## src/rtl/approx_mul_error_profiler_if.sv

```systemverilog
// ----------------------------------------------------------------------------
// approx_mul_error_profiler_if
//
// Bundles the profiler's control/status signals, the operand/product link to
// the approximate multiplier under test and the error statistics.
//
// Modports:
//   master : the profiler; drives operands, status and statistics, receives
//            start/abort and the multiplier product.
//   slave  : the environment (host control plus multiplier under test).
//
// Signals:
//   start_i        begin a sweep (honoured in IDLE only)
//   abort_i        cancel a sweep / clear result_valid_o
//   x_o, y_o       multiplier operands (x is the high half of the sweep index)
//   z_approx_i     product returned by the multiplier
//   busy_o         high while sweeping or draining
//   done_o         one-cycle pulse when the statistics are final
//   result_valid_o statistics are final and held
//   err_cnt_o      number of pairs with a non-zero error distance
//   ed_sum_o       sum of error distances
//   ed_max_o       largest error distance
//   sq_sum_o       sum of squared error distances (zero when not built)
// ----------------------------------------------------------------------------
interface approx_mul_error_profiler_if #(
    parameter int unsigned OP_W = 8
);
    logic                  start_i;
    logic                  abort_i;
    logic [OP_W-1:0]       x_o;
    logic [OP_W-1:0]       y_o;
    logic [2*OP_W-1:0]     z_approx_i;
    logic                  busy_o;
    logic                  done_o;
    logic                  result_valid_o;
    logic [2*OP_W:0]       err_cnt_o;
    logic [4*OP_W-1:0]     ed_sum_o;
    logic [2*OP_W-1:0]     ed_max_o;
    logic [6*OP_W-1:0]     sq_sum_o;

    modport master (
        input  start_i,
        input  abort_i,
        input  z_approx_i,
        output x_o,
        output y_o,
        output busy_o,
        output done_o,
        output result_valid_o,
        output err_cnt_o,
        output ed_sum_o,
        output ed_max_o,
        output sq_sum_o
    );

    modport slave (
        output start_i,
        output abort_i,
        output z_approx_i,
        input  x_o,
        input  y_o,
        input  busy_o,
        input  done_o,
        input  result_valid_o,
        input  err_cnt_o,
        input  ed_sum_o,
        input  ed_max_o,
        input  sq_sum_o
    );
endinterface

```

## src/rtl/approx_mul_error_profiler.sv

```systemverilog
// ----------------------------------------------------------------------------
// approx_mul_error_profiler
//
// Self-running characterisation stage for an OP_W x OP_W unsigned approximate
// multiplier. On start it walks every operand pair {x,y} = k, k = 0 .. 2^(2*OP_W)-1,
// one pair per cycle, compares each returned product with the exact product
// and accumulates the error count, the sum of error distances (ED) and the
// largest ED.
//
// Pipeline (pair k presented in sweep cycle k):
//   delay line : exact product delayed MUL_LAT cycles to line up with z_approx_i
//   stage A    : registers z, exact and valid at the end of cycle k+MUL_LAT
//   stage B    : registers ED = |z - exact| and ED != 0
//   stage C    : accumulates at the end of cycle k+MUL_LAT+2
//
// Optional feature (macro ERR_MSE_EN): a squarer in stage B and a sum-of-ED^2
// accumulator on sq_sum_o. Without the macro sq_sum_o is tied to zero.
//
// Ports:
//   clk  clock
//   rst  asynchronous active-high reset
//   bus  approx_mul_error_profiler_if.master (control, operands, statistics)
// ----------------------------------------------------------------------------
module approx_mul_error_profiler #(
    parameter int unsigned OP_W    = 8,
    parameter int unsigned MUL_LAT = 0
) (
    input  logic                                clk,
    input  logic                                rst,
    approx_mul_error_profiler_if.master         bus
);

    localparam int unsigned PW = 2 * OP_W;
    localparam logic [PW-1:0] KLast = '1;

    typedef enum logic [1:0] {StIdle, StSweep, StDrain, StDone} state_e;

    state_e          state_q;
    logic [PW-1:0]   k_q;
    logic            busy_q;
    logic            done_q;
    logic            result_valid_q;

    logic            clear_acc;
    logic            flush;
    logic            pipe_pending;

    // Start is honoured in IDLE only, and abort always wins over it.
    assign clear_acc = (state_q == StIdle) && bus.start_i && !bus.abort_i;
    assign flush     = ((state_q == StSweep) || (state_q == StDrain)) && bus.abort_i;

    // ------------------------------------------------------------------------
    // Control FSM with registered outputs
    // ------------------------------------------------------------------------
    always_ff @(posedge clk or posedge rst) begin
        if (rst) begin
            state_q        <= StIdle;
            k_q            <= '0;
            busy_q         <= 1'b0;
            done_q         <= 1'b0;
            result_valid_q <= 1'b0;
        end else begin
            done_q <= 1'b0;
            unique case (state_q)
                StIdle: begin
                    if (bus.abort_i) begin
                        result_valid_q <= 1'b0;
                    end else if (bus.start_i) begin
                        state_q        <= StSweep;
                        k_q            <= '0;
                        busy_q         <= 1'b1;
                        result_valid_q <= 1'b0;
                    end
                end
                StSweep: begin
                    if (bus.abort_i) begin
                        state_q        <= StIdle;
                        k_q            <= '0;
                        busy_q         <= 1'b0;
                        result_valid_q <= 1'b0;
                    end else if (k_q == KLast) begin
                        // Operands park at zero while the pipeline drains.
                        state_q <= StDrain;
                        k_q     <= '0;
                    end else begin
                        k_q <= k_q + PW'(1);
                    end
                end
                StDrain: begin
                    if (bus.abort_i) begin
                        state_q        <= StIdle;
                        busy_q         <= 1'b0;
                        result_valid_q <= 1'b0;
                    end else if (!pipe_pending) begin
                        // Only stage B may still hold a pair; it is accumulated
                        // on this same edge, so the results are final next cycle.
                        state_q        <= StDone;
                        busy_q         <= 1'b0;
                        done_q         <= 1'b1;
                        result_valid_q <= 1'b1;
                    end
                end
                StDone: begin
                    state_q <= StIdle;
                    if (bus.abort_i) begin
                        result_valid_q <= 1'b0;
                    end
                end
                default: begin
                    state_q <= StIdle;
                end
            endcase
        end
    end

    assign bus.x_o            = k_q[PW-1:OP_W];
    assign bus.y_o            = k_q[OP_W-1:0];
    assign bus.busy_o         = busy_q;
    assign bus.done_o         = done_q;
    assign bus.result_valid_o = result_valid_q;

    // ------------------------------------------------------------------------
    // Exact reference product and latency-matching delay line
    // ------------------------------------------------------------------------
    logic          src_valid;
    logic [PW-1:0] src_prod;
    logic          dl_valid;
    logic [PW-1:0] dl_prod;
    logic          dl_pending;

    assign src_valid = (state_q == StSweep);
    assign src_prod  = {{OP_W{1'b0}}, bus.x_o} * {{OP_W{1'b0}}, bus.y_o};

    if (MUL_LAT == 0) begin : g_no_delay
        assign dl_valid   = src_valid;
        assign dl_prod    = src_prod;
        assign dl_pending = 1'b0;
    end else begin : g_delay
        logic [PW-1:0]      prod_q [MUL_LAT];
        logic [MUL_LAT-1:0] valid_q;

        always_ff @(posedge clk or posedge rst) begin
            if (rst) begin
                valid_q <= '0;
                for (int i = 0; i < int'(MUL_LAT); i++) begin
                    prod_q[i] <= '0;
                end
            end else begin
                valid_q[0] <= src_valid && !flush;
                prod_q[0]  <= src_prod;
                for (int i = 1; i < int'(MUL_LAT); i++) begin
                    valid_q[i] <= valid_q[i-1] && !flush;
                    prod_q[i]  <= prod_q[i-1];
                end
            end
        end

        assign dl_valid   = valid_q[MUL_LAT-1];
        assign dl_prod    = prod_q[MUL_LAT-1];
        assign dl_pending = |valid_q;
    end

    // ------------------------------------------------------------------------
    // Stage A: capture product pair
    // ------------------------------------------------------------------------
    logic          a_valid_q;
    logic [PW-1:0] a_z_q;
    logic [PW-1:0] a_exact_q;

    always_ff @(posedge clk or posedge rst) begin
        if (rst) begin
            a_valid_q <= 1'b0;
            a_z_q     <= '0;
            a_exact_q <= '0;
        end else begin
            a_valid_q <= dl_valid && !flush;
            a_z_q     <= bus.z_approx_i;
            a_exact_q <= dl_prod;
        end
    end

    assign pipe_pending = dl_pending || a_valid_q;

    // ------------------------------------------------------------------------
    // Stage B: error distance (z may sit above or below the exact product)
    // ------------------------------------------------------------------------
    logic [PW-1:0] ed;
    logic          b_valid_q;
    logic          b_nz_q;
    logic [PW-1:0] b_ed_q;

    assign ed = (a_z_q >= a_exact_q) ? (a_z_q - a_exact_q) : (a_exact_q - a_z_q);

`ifdef ERR_MSE_EN
    logic [2*PW-1:0] ed_sq;
    logic [2*PW-1:0] b_sq_q;

    assign ed_sq = {{PW{1'b0}}, ed} * {{PW{1'b0}}, ed};

    always_ff @(posedge clk or posedge rst) begin
        if (rst) begin
            b_sq_q <= '0;
        end else begin
            b_sq_q <= ed_sq;
        end
    end
`endif

    always_ff @(posedge clk or posedge rst) begin
        if (rst) begin
            b_valid_q <= 1'b0;
            b_nz_q    <= 1'b0;
            b_ed_q    <= '0;
        end else begin
            b_valid_q <= a_valid_q && !flush;
            b_nz_q    <= (ed != '0);
            b_ed_q    <= ed;
        end
    end

    // ------------------------------------------------------------------------
    // Stage C: accumulators, wide enough for a full sweep without overflow
    // ------------------------------------------------------------------------
    logic [PW:0]       err_cnt_q;
    logic [4*OP_W-1:0] ed_sum_q;
    logic [PW-1:0]     ed_max_q;
    logic              acc_en;

    // A pair still in stage B when an abort lands is dropped with the rest.
    assign acc_en = b_valid_q && !flush;

    always_ff @(posedge clk or posedge rst) begin
        if (rst) begin
            err_cnt_q <= '0;
            ed_sum_q  <= '0;
            ed_max_q  <= '0;
        end else if (clear_acc) begin
            err_cnt_q <= '0;
            ed_sum_q  <= '0;
            ed_max_q  <= '0;
        end else if (acc_en) begin
            err_cnt_q <= err_cnt_q + {{PW{1'b0}}, b_nz_q};
            ed_sum_q  <= ed_sum_q + {{(4*OP_W-PW){1'b0}}, b_ed_q};
            if (b_ed_q > ed_max_q) begin
                ed_max_q <= b_ed_q;
            end
        end
    end

    assign bus.err_cnt_o = err_cnt_q;
    assign bus.ed_sum_o  = ed_sum_q;
    assign bus.ed_max_o  = ed_max_q;

`ifdef ERR_MSE_EN
    logic [6*OP_W-1:0] sq_sum_q;

    always_ff @(posedge clk or posedge rst) begin
        if (rst) begin
            sq_sum_q <= '0;
        end else if (clear_acc) begin
            sq_sum_q <= '0;
        end else if (acc_en) begin
            sq_sum_q <= sq_sum_q + {{(6*OP_W-2*PW){1'b0}}, b_sq_q};
        end
    end

    assign bus.sq_sum_o = sq_sum_q;
`else
    assign bus.sq_sum_o = '0;
`endif

endmodule

```

## src/flat_wrapper.sv

```systemverilog
// flat-port wrapper written by rule: the top's interface ports become plain ports
module approx_mul_error_profiler_flat 
#(
    parameter int unsigned OP_W    = 8,
    parameter int unsigned MUL_LAT = 0
)
  (clk, rst, bus_start_i, bus_abort_i, bus_z_approx_i, bus_x_o, bus_y_o, bus_busy_o, bus_done_o, bus_result_valid_o, bus_err_cnt_o, bus_ed_sum_o, bus_ed_max_o, bus_sq_sum_o);
  approx_mul_error_profiler_if #(.OP_W(OP_W)) bus_i ();
  input  logic clk;
  input  logic rst;
  input wire logic [$bits(bus_i.start_i)-1:0] bus_start_i;
  input wire logic [$bits(bus_i.abort_i)-1:0] bus_abort_i;
  input wire logic [$bits(bus_i.z_approx_i)-1:0] bus_z_approx_i;
  output wire logic [$bits(bus_i.x_o)-1:0] bus_x_o;
  output wire logic [$bits(bus_i.y_o)-1:0] bus_y_o;
  output wire logic [$bits(bus_i.busy_o)-1:0] bus_busy_o;
  output wire logic [$bits(bus_i.done_o)-1:0] bus_done_o;
  output wire logic [$bits(bus_i.result_valid_o)-1:0] bus_result_valid_o;
  output wire logic [$bits(bus_i.err_cnt_o)-1:0] bus_err_cnt_o;
  output wire logic [$bits(bus_i.ed_sum_o)-1:0] bus_ed_sum_o;
  output wire logic [$bits(bus_i.ed_max_o)-1:0] bus_ed_max_o;
  output wire logic [$bits(bus_i.sq_sum_o)-1:0] bus_sq_sum_o;
  assign bus_i.start_i = bus_start_i;
  assign bus_i.abort_i = bus_abort_i;
  assign bus_i.z_approx_i = bus_z_approx_i;
  assign bus_x_o = bus_i.x_o;
  assign bus_y_o = bus_i.y_o;
  assign bus_busy_o = bus_i.busy_o;
  assign bus_done_o = bus_i.done_o;
  assign bus_result_valid_o = bus_i.result_valid_o;
  assign bus_err_cnt_o = bus_i.err_cnt_o;
  assign bus_ed_sum_o = bus_i.ed_sum_o;
  assign bus_ed_max_o = bus_i.ed_max_o;
  assign bus_sq_sum_o = bus_i.sq_sum_o;
  approx_mul_error_profiler #(.OP_W(OP_W), .MUL_LAT(MUL_LAT)) u_core (.clk(clk), .rst(rst), .bus(bus_i));
endmodule
```

## config.mk

```make
export PLATFORM = asap7
export DESIGN_NAME = approx_mul_error_profiler_flat
export DESIGN_NICKNAME = d
export VERILOG_FILES = /design/src/rtl/approx_mul_error_profiler_if.sv /design/src/rtl/approx_mul_error_profiler.sv /design/src/flat_wrapper.sv
export SDC_FILE = /design/constraint.sdc
export NUM_CORES = 1
export LEC_CHECK = 0
export BUFFER_PORTS_ARGS = -buffer_cell BUFx2_ASAP7_75t_R
export CAP_MARGIN = 5
export CORE_MARGIN = 2.5
export CORE_UTILIZATION = 55
export CORNER = TC
export CTS_BUF_LIST = BUFx4_ASAP7_75t_R BUFx8_ASAP7_75t_R BUFx16f_ASAP7_75t_R
export DETAILED_ROUTE_END_ITERATION = 16
export GPL_ROUTABILITY_DRIVEN = 0
export GPL_TIMING_DRIVEN = 1
export PLACE_DENSITY = 0.78
export SYNTH_ARGS = -nofsm -noshare
export SYNTH_HDL_FRONTEND = slang
export SYNTH_SLANG_ARGS = --single-unit
```

## constraint.sdc

```tcl
# times in ps, capacitances in fF
create_clock -name clk -period 1469 [get_ports clk]
set_clock_uncertainty 5 [all_clocks]
set_input_delay 293.8 -clock clk [delete_from_list [all_inputs] [get_ports clk]]
set_output_delay 293.8 -clock clk [all_outputs]
set_load 5 [all_outputs]
```

==> flow_metrics.py <==
metrics = {
    "sta": {
        "tns_ps": 0,
        "setup_viol": 0,
        "tightestPinTransition_ps": 242,
        "whs_ps": 55.9,
        "max_slew_margin_pct": 24.3,
        "final_hold_viol_count": 0,
        "min_period_ps": 786,
        "rsz0062_at_grt": "false",
        "max_freq_mhz": 1270,
        "min_period_over_period_pct": 53.5,
        "slew_violations": 0,
    },
    "floorplan": {
        "die_h_um": 22.0,
        "rows": 62,
        "start_util_pct": 55.9,
        "boundaryPins": 152,
        "die-area_um2": 482,
        "coreArea_um2": 283,
        "die_x_um": 22.0,
    },
    "routing": {
        "routed_via_density": 6.94,
        "first_pass_iters": 4,
        "wl_per_cell_um": 2.01,
        "vias": 10700,
        "wl_m2_um": 1060,
        "m4WireLength_um": 270,
        "m3_length_um": 1630,
        "final_antenna_net_count": 0,
        "drc": 0,
        "drt-total-wl_um": 3090,
        "drt_iter0_drc": 264,
    },
    "synth": {
        "ys_ff_latch": 137,
        "syn-cell-area_um2": 158,
        "syn_avg_cell_area_um2": 0.132,
        "synth_compound_area_share_pct": 15.1,
        "yosys.area_share.simple_pct": 20.6,
        "synthCells": 1194,
        "ys_types": 48,
        "synthArstFlopShare_pct": 100,
        "yosys_warnings": 1,
        "synthXorXnorAreaFrac_pct": 13.1,
        "synthAdderAreaFrac_pct": 8.58,
        "synth_top_flop_cell": "DFFASRHQNx1",
        "ys_seq_area_share_pct": 32.8,
        "synth_comb_area_leader": "simple AND/OR/NAND/NOR gates",
    },
    "min_path": {
        "min_path_type": "flop to flop",
        "hp-start": "u_core.bus.busy_o",
    },
    "global_routing": {
        "track_usage_pct": 7.67,
        "grt_pass1_wl_um": 4890,
        "grt_overflow": 0,
        "grt_max_degree": 76,
        "first_global_vias": 9712,
    },
    "critical_path": {
        "cpMostUsedCell": "FAx1",
        "cp-start-kind": "flop",
        "worst-path-buf-inv": 2,
        "critPathLaunch": "u_core.k_q[10]",
        "worst_path_largest_cell_delay_ps": 117,
        "path_class": "flop to flop",
        "end_kind": "flop",
        "cp_slowest_cell": "DFFASRHQNx1",
        "required_ps": 1550,
        "r2r_start": "u_core.k_q[10]",
        "arrival_ps": 867,
        "path_max_fanout": 15,
        "worstPathCellList": "NOR2x1, XNOR2x2, XNOR2x2, FAx1, INVx1, FAx1, INVx1, FAx1, OA211x2, AO21x1, OR2x2, MAJx2, AO32x1, MAJx2, OA22x2, OAI21x1, AO222x2, OA21x2",
        "cp_top_family": "adder cells",
    },
    "layout": {
        "syn_to_final_growth_pct": 11.9,
        "drive_gt1_share_pct": 35.4,
        "diodes": 0,
        "layout_commonest_cell": "INVx1",
        "final_nets": 1445,
        "final_cell_mix": "INVx1, DFFASRHQNx1, TIEHIx1",
    },
    "job": {
        "cap_violations": 0,
    },
    "clocking": {
        "cts_setup_buffers": 0,
        "clockRootBuffer": "BUFx4",
        "cts_htree_levels": 4,
        "cts.sinks": 137,
        "cts_inserted_buffers": 17,
        "cts_resized": 0,
        "clk_pin_slew_ps": 15,
        "max-clock-path-buffers": 2,
        "cts_tree": "built",
        "clock_latency_ps": 111,
        "hold_buffers": 0,
    },
    "status": {
        "status": "completed",
    },
    "place": {
        "io_buffers": 103,
        "dp_hpwl_um": 2480,
    },
    "power_and_ir_drop": {
        "power_per_cell_area_nw_per_um2": 2370,
        "peakVddDrop_v": 0.00115,
        "p_leak_nw": 143,
    },
}
[worst register-to-register path: cells and delay by family, from the launching register on]
family / cells / stage delay [ps]
buffers and inverters: 2 / 37
adder cells (fa/ha/maj): 5 / 249
AND/OR/NAND/NOR: 2 / 67
AO/OA/AOI/OAI: 7 / 213
flip-flops: 1 / 117
XOR/XNOR: 2 / 74
[area by class of cell]
cell class	instances	area (um2)
fill	1502	106
tap	124	3.62
clock buffer	20	5.69
inverter	173	7.65
multi-input combinational	779	90.7
clock inverter	12	1.52
sequential	137	51.9
tie	185	8.09
timing repair buffer	106	7.77
[cell families (layout without fill, tap and decap cells)]
family / count (synthesis) / in the layout
adder cells (fa/ha/maj): 89 / 89
AO/OA/AOI/OAI: 203 / 203
flip-flops: 137 / 137
XOR/XNOR: 128 / 128
AND/OR/NAND/NOR: 359 / 359
other: 2 / 185
buffers and inverters: 276 / 311
[routing by layer]
layer | track usage (%) | vias up | part of all wire [%]
M1 | - | 4022 | -
M2 | 15.9 | 5926 | 34
M3 | 16.6 | 577 | 53
M4 | 2.56 | 133 | 8.7
M5 | 2.05 | 0 | 3.9
M6 | 0 | 0 | 0
M7 | 0 | - | 0
[cells in the mapped netlist (all sizes together), types with 2 or more instances]
master     number  area share [%]
MAJ            63             5.2
AND4            2            0.13
OR3            36             2.0
AO222           2            0.22
OR4            20             1.3
AOI211          4            0.44
AND3           54             3.1
INV           173             4.8
OAI21          25             1.8
NOR3            3            0.30
XNOR2          91             9.3
NOR2           70             3.9
OAI22           4            0.37
AOI21          13            0.96
AO22            7            0.58
AOI22           2            0.18
OA221           2            0.30
OA31            3            0.41
OR2            34             1.9
OR5             5            0.37
NAND3           2            0.20
AO21           46             2.6
OA21           24             1.5
FA             26             3.4
AND2           59             3.3
AO32            7            0.52
DFFASRHQN     137              33
BUF           103             5.0
NAND2          73             4.0
OA22            5            0.46
OA211          43             3.2
XOR2           37             3.8
AO221          14             1.3
[final timing paths]
path / to / slack (ps) / cells after the start
worst max-delay path: u_core.a_exact_q[15] / 683 / 18
worst min-delay path: u_core.bus.busy_o / 56 / 1
worst max register to register: u_core.a_exact_q[15] / 683 / 18
worst min register to register: u_core.bus.busy_o / 56 / 1
max in group asynchronous: u_core.bus.ed_sum_o[1] / 1059 / 3
min in group asynchronous: u_core.a_z_q[10] / 211 / 2
[where the power goes]
group / leakage [nW] / switching [W] / internal, W
clock network: 10.2 / 0.0000542 / 0.0000871
logic: 111 / 0.0000855 / 0.0000702
registers: 21.2 / 0.0000247 / 0.0000980
total: 143 / 0.000164 / 0.000255
[state kept, by name, indices dropped and copies added, names as in the netlist]
register	count
u_core.bus.ed_sum_o	32
u_core.bus.err_cnt_o	17
u_core.a_exact_q	16
u_core.a_z_q	16
u_core.b_ed_q	16
u_core.bus.ed_max_o	16
u_core.k_q	16
u_core.state_q	2
u_core.a_valid_q	1
u_core.b_nz_q	1
u_core.b_valid_q	1
u_core.bus.busy_o	1
u_core.bus.done_o	1
u_core.bus.result_valid_o	1
[stage by stage]
step           utilization (%)  power, W  instances  area, um2  setup slack [ps]
3_5_place_dp              60.0  0.000281       1504        170               694
3_3_place_gp              60.0  0.000279       1504        170               705
6_report                  62.5  0.000420       1536        177               683
5_1_grt                   62.5  0.000435       1536        177               656
2_1_floorplan                -  0.000260       1377        166               749
4_1_cts                   62.5  0.000423       1536        177               676
No activity file was read; power rests on OpenSTA's default activity.
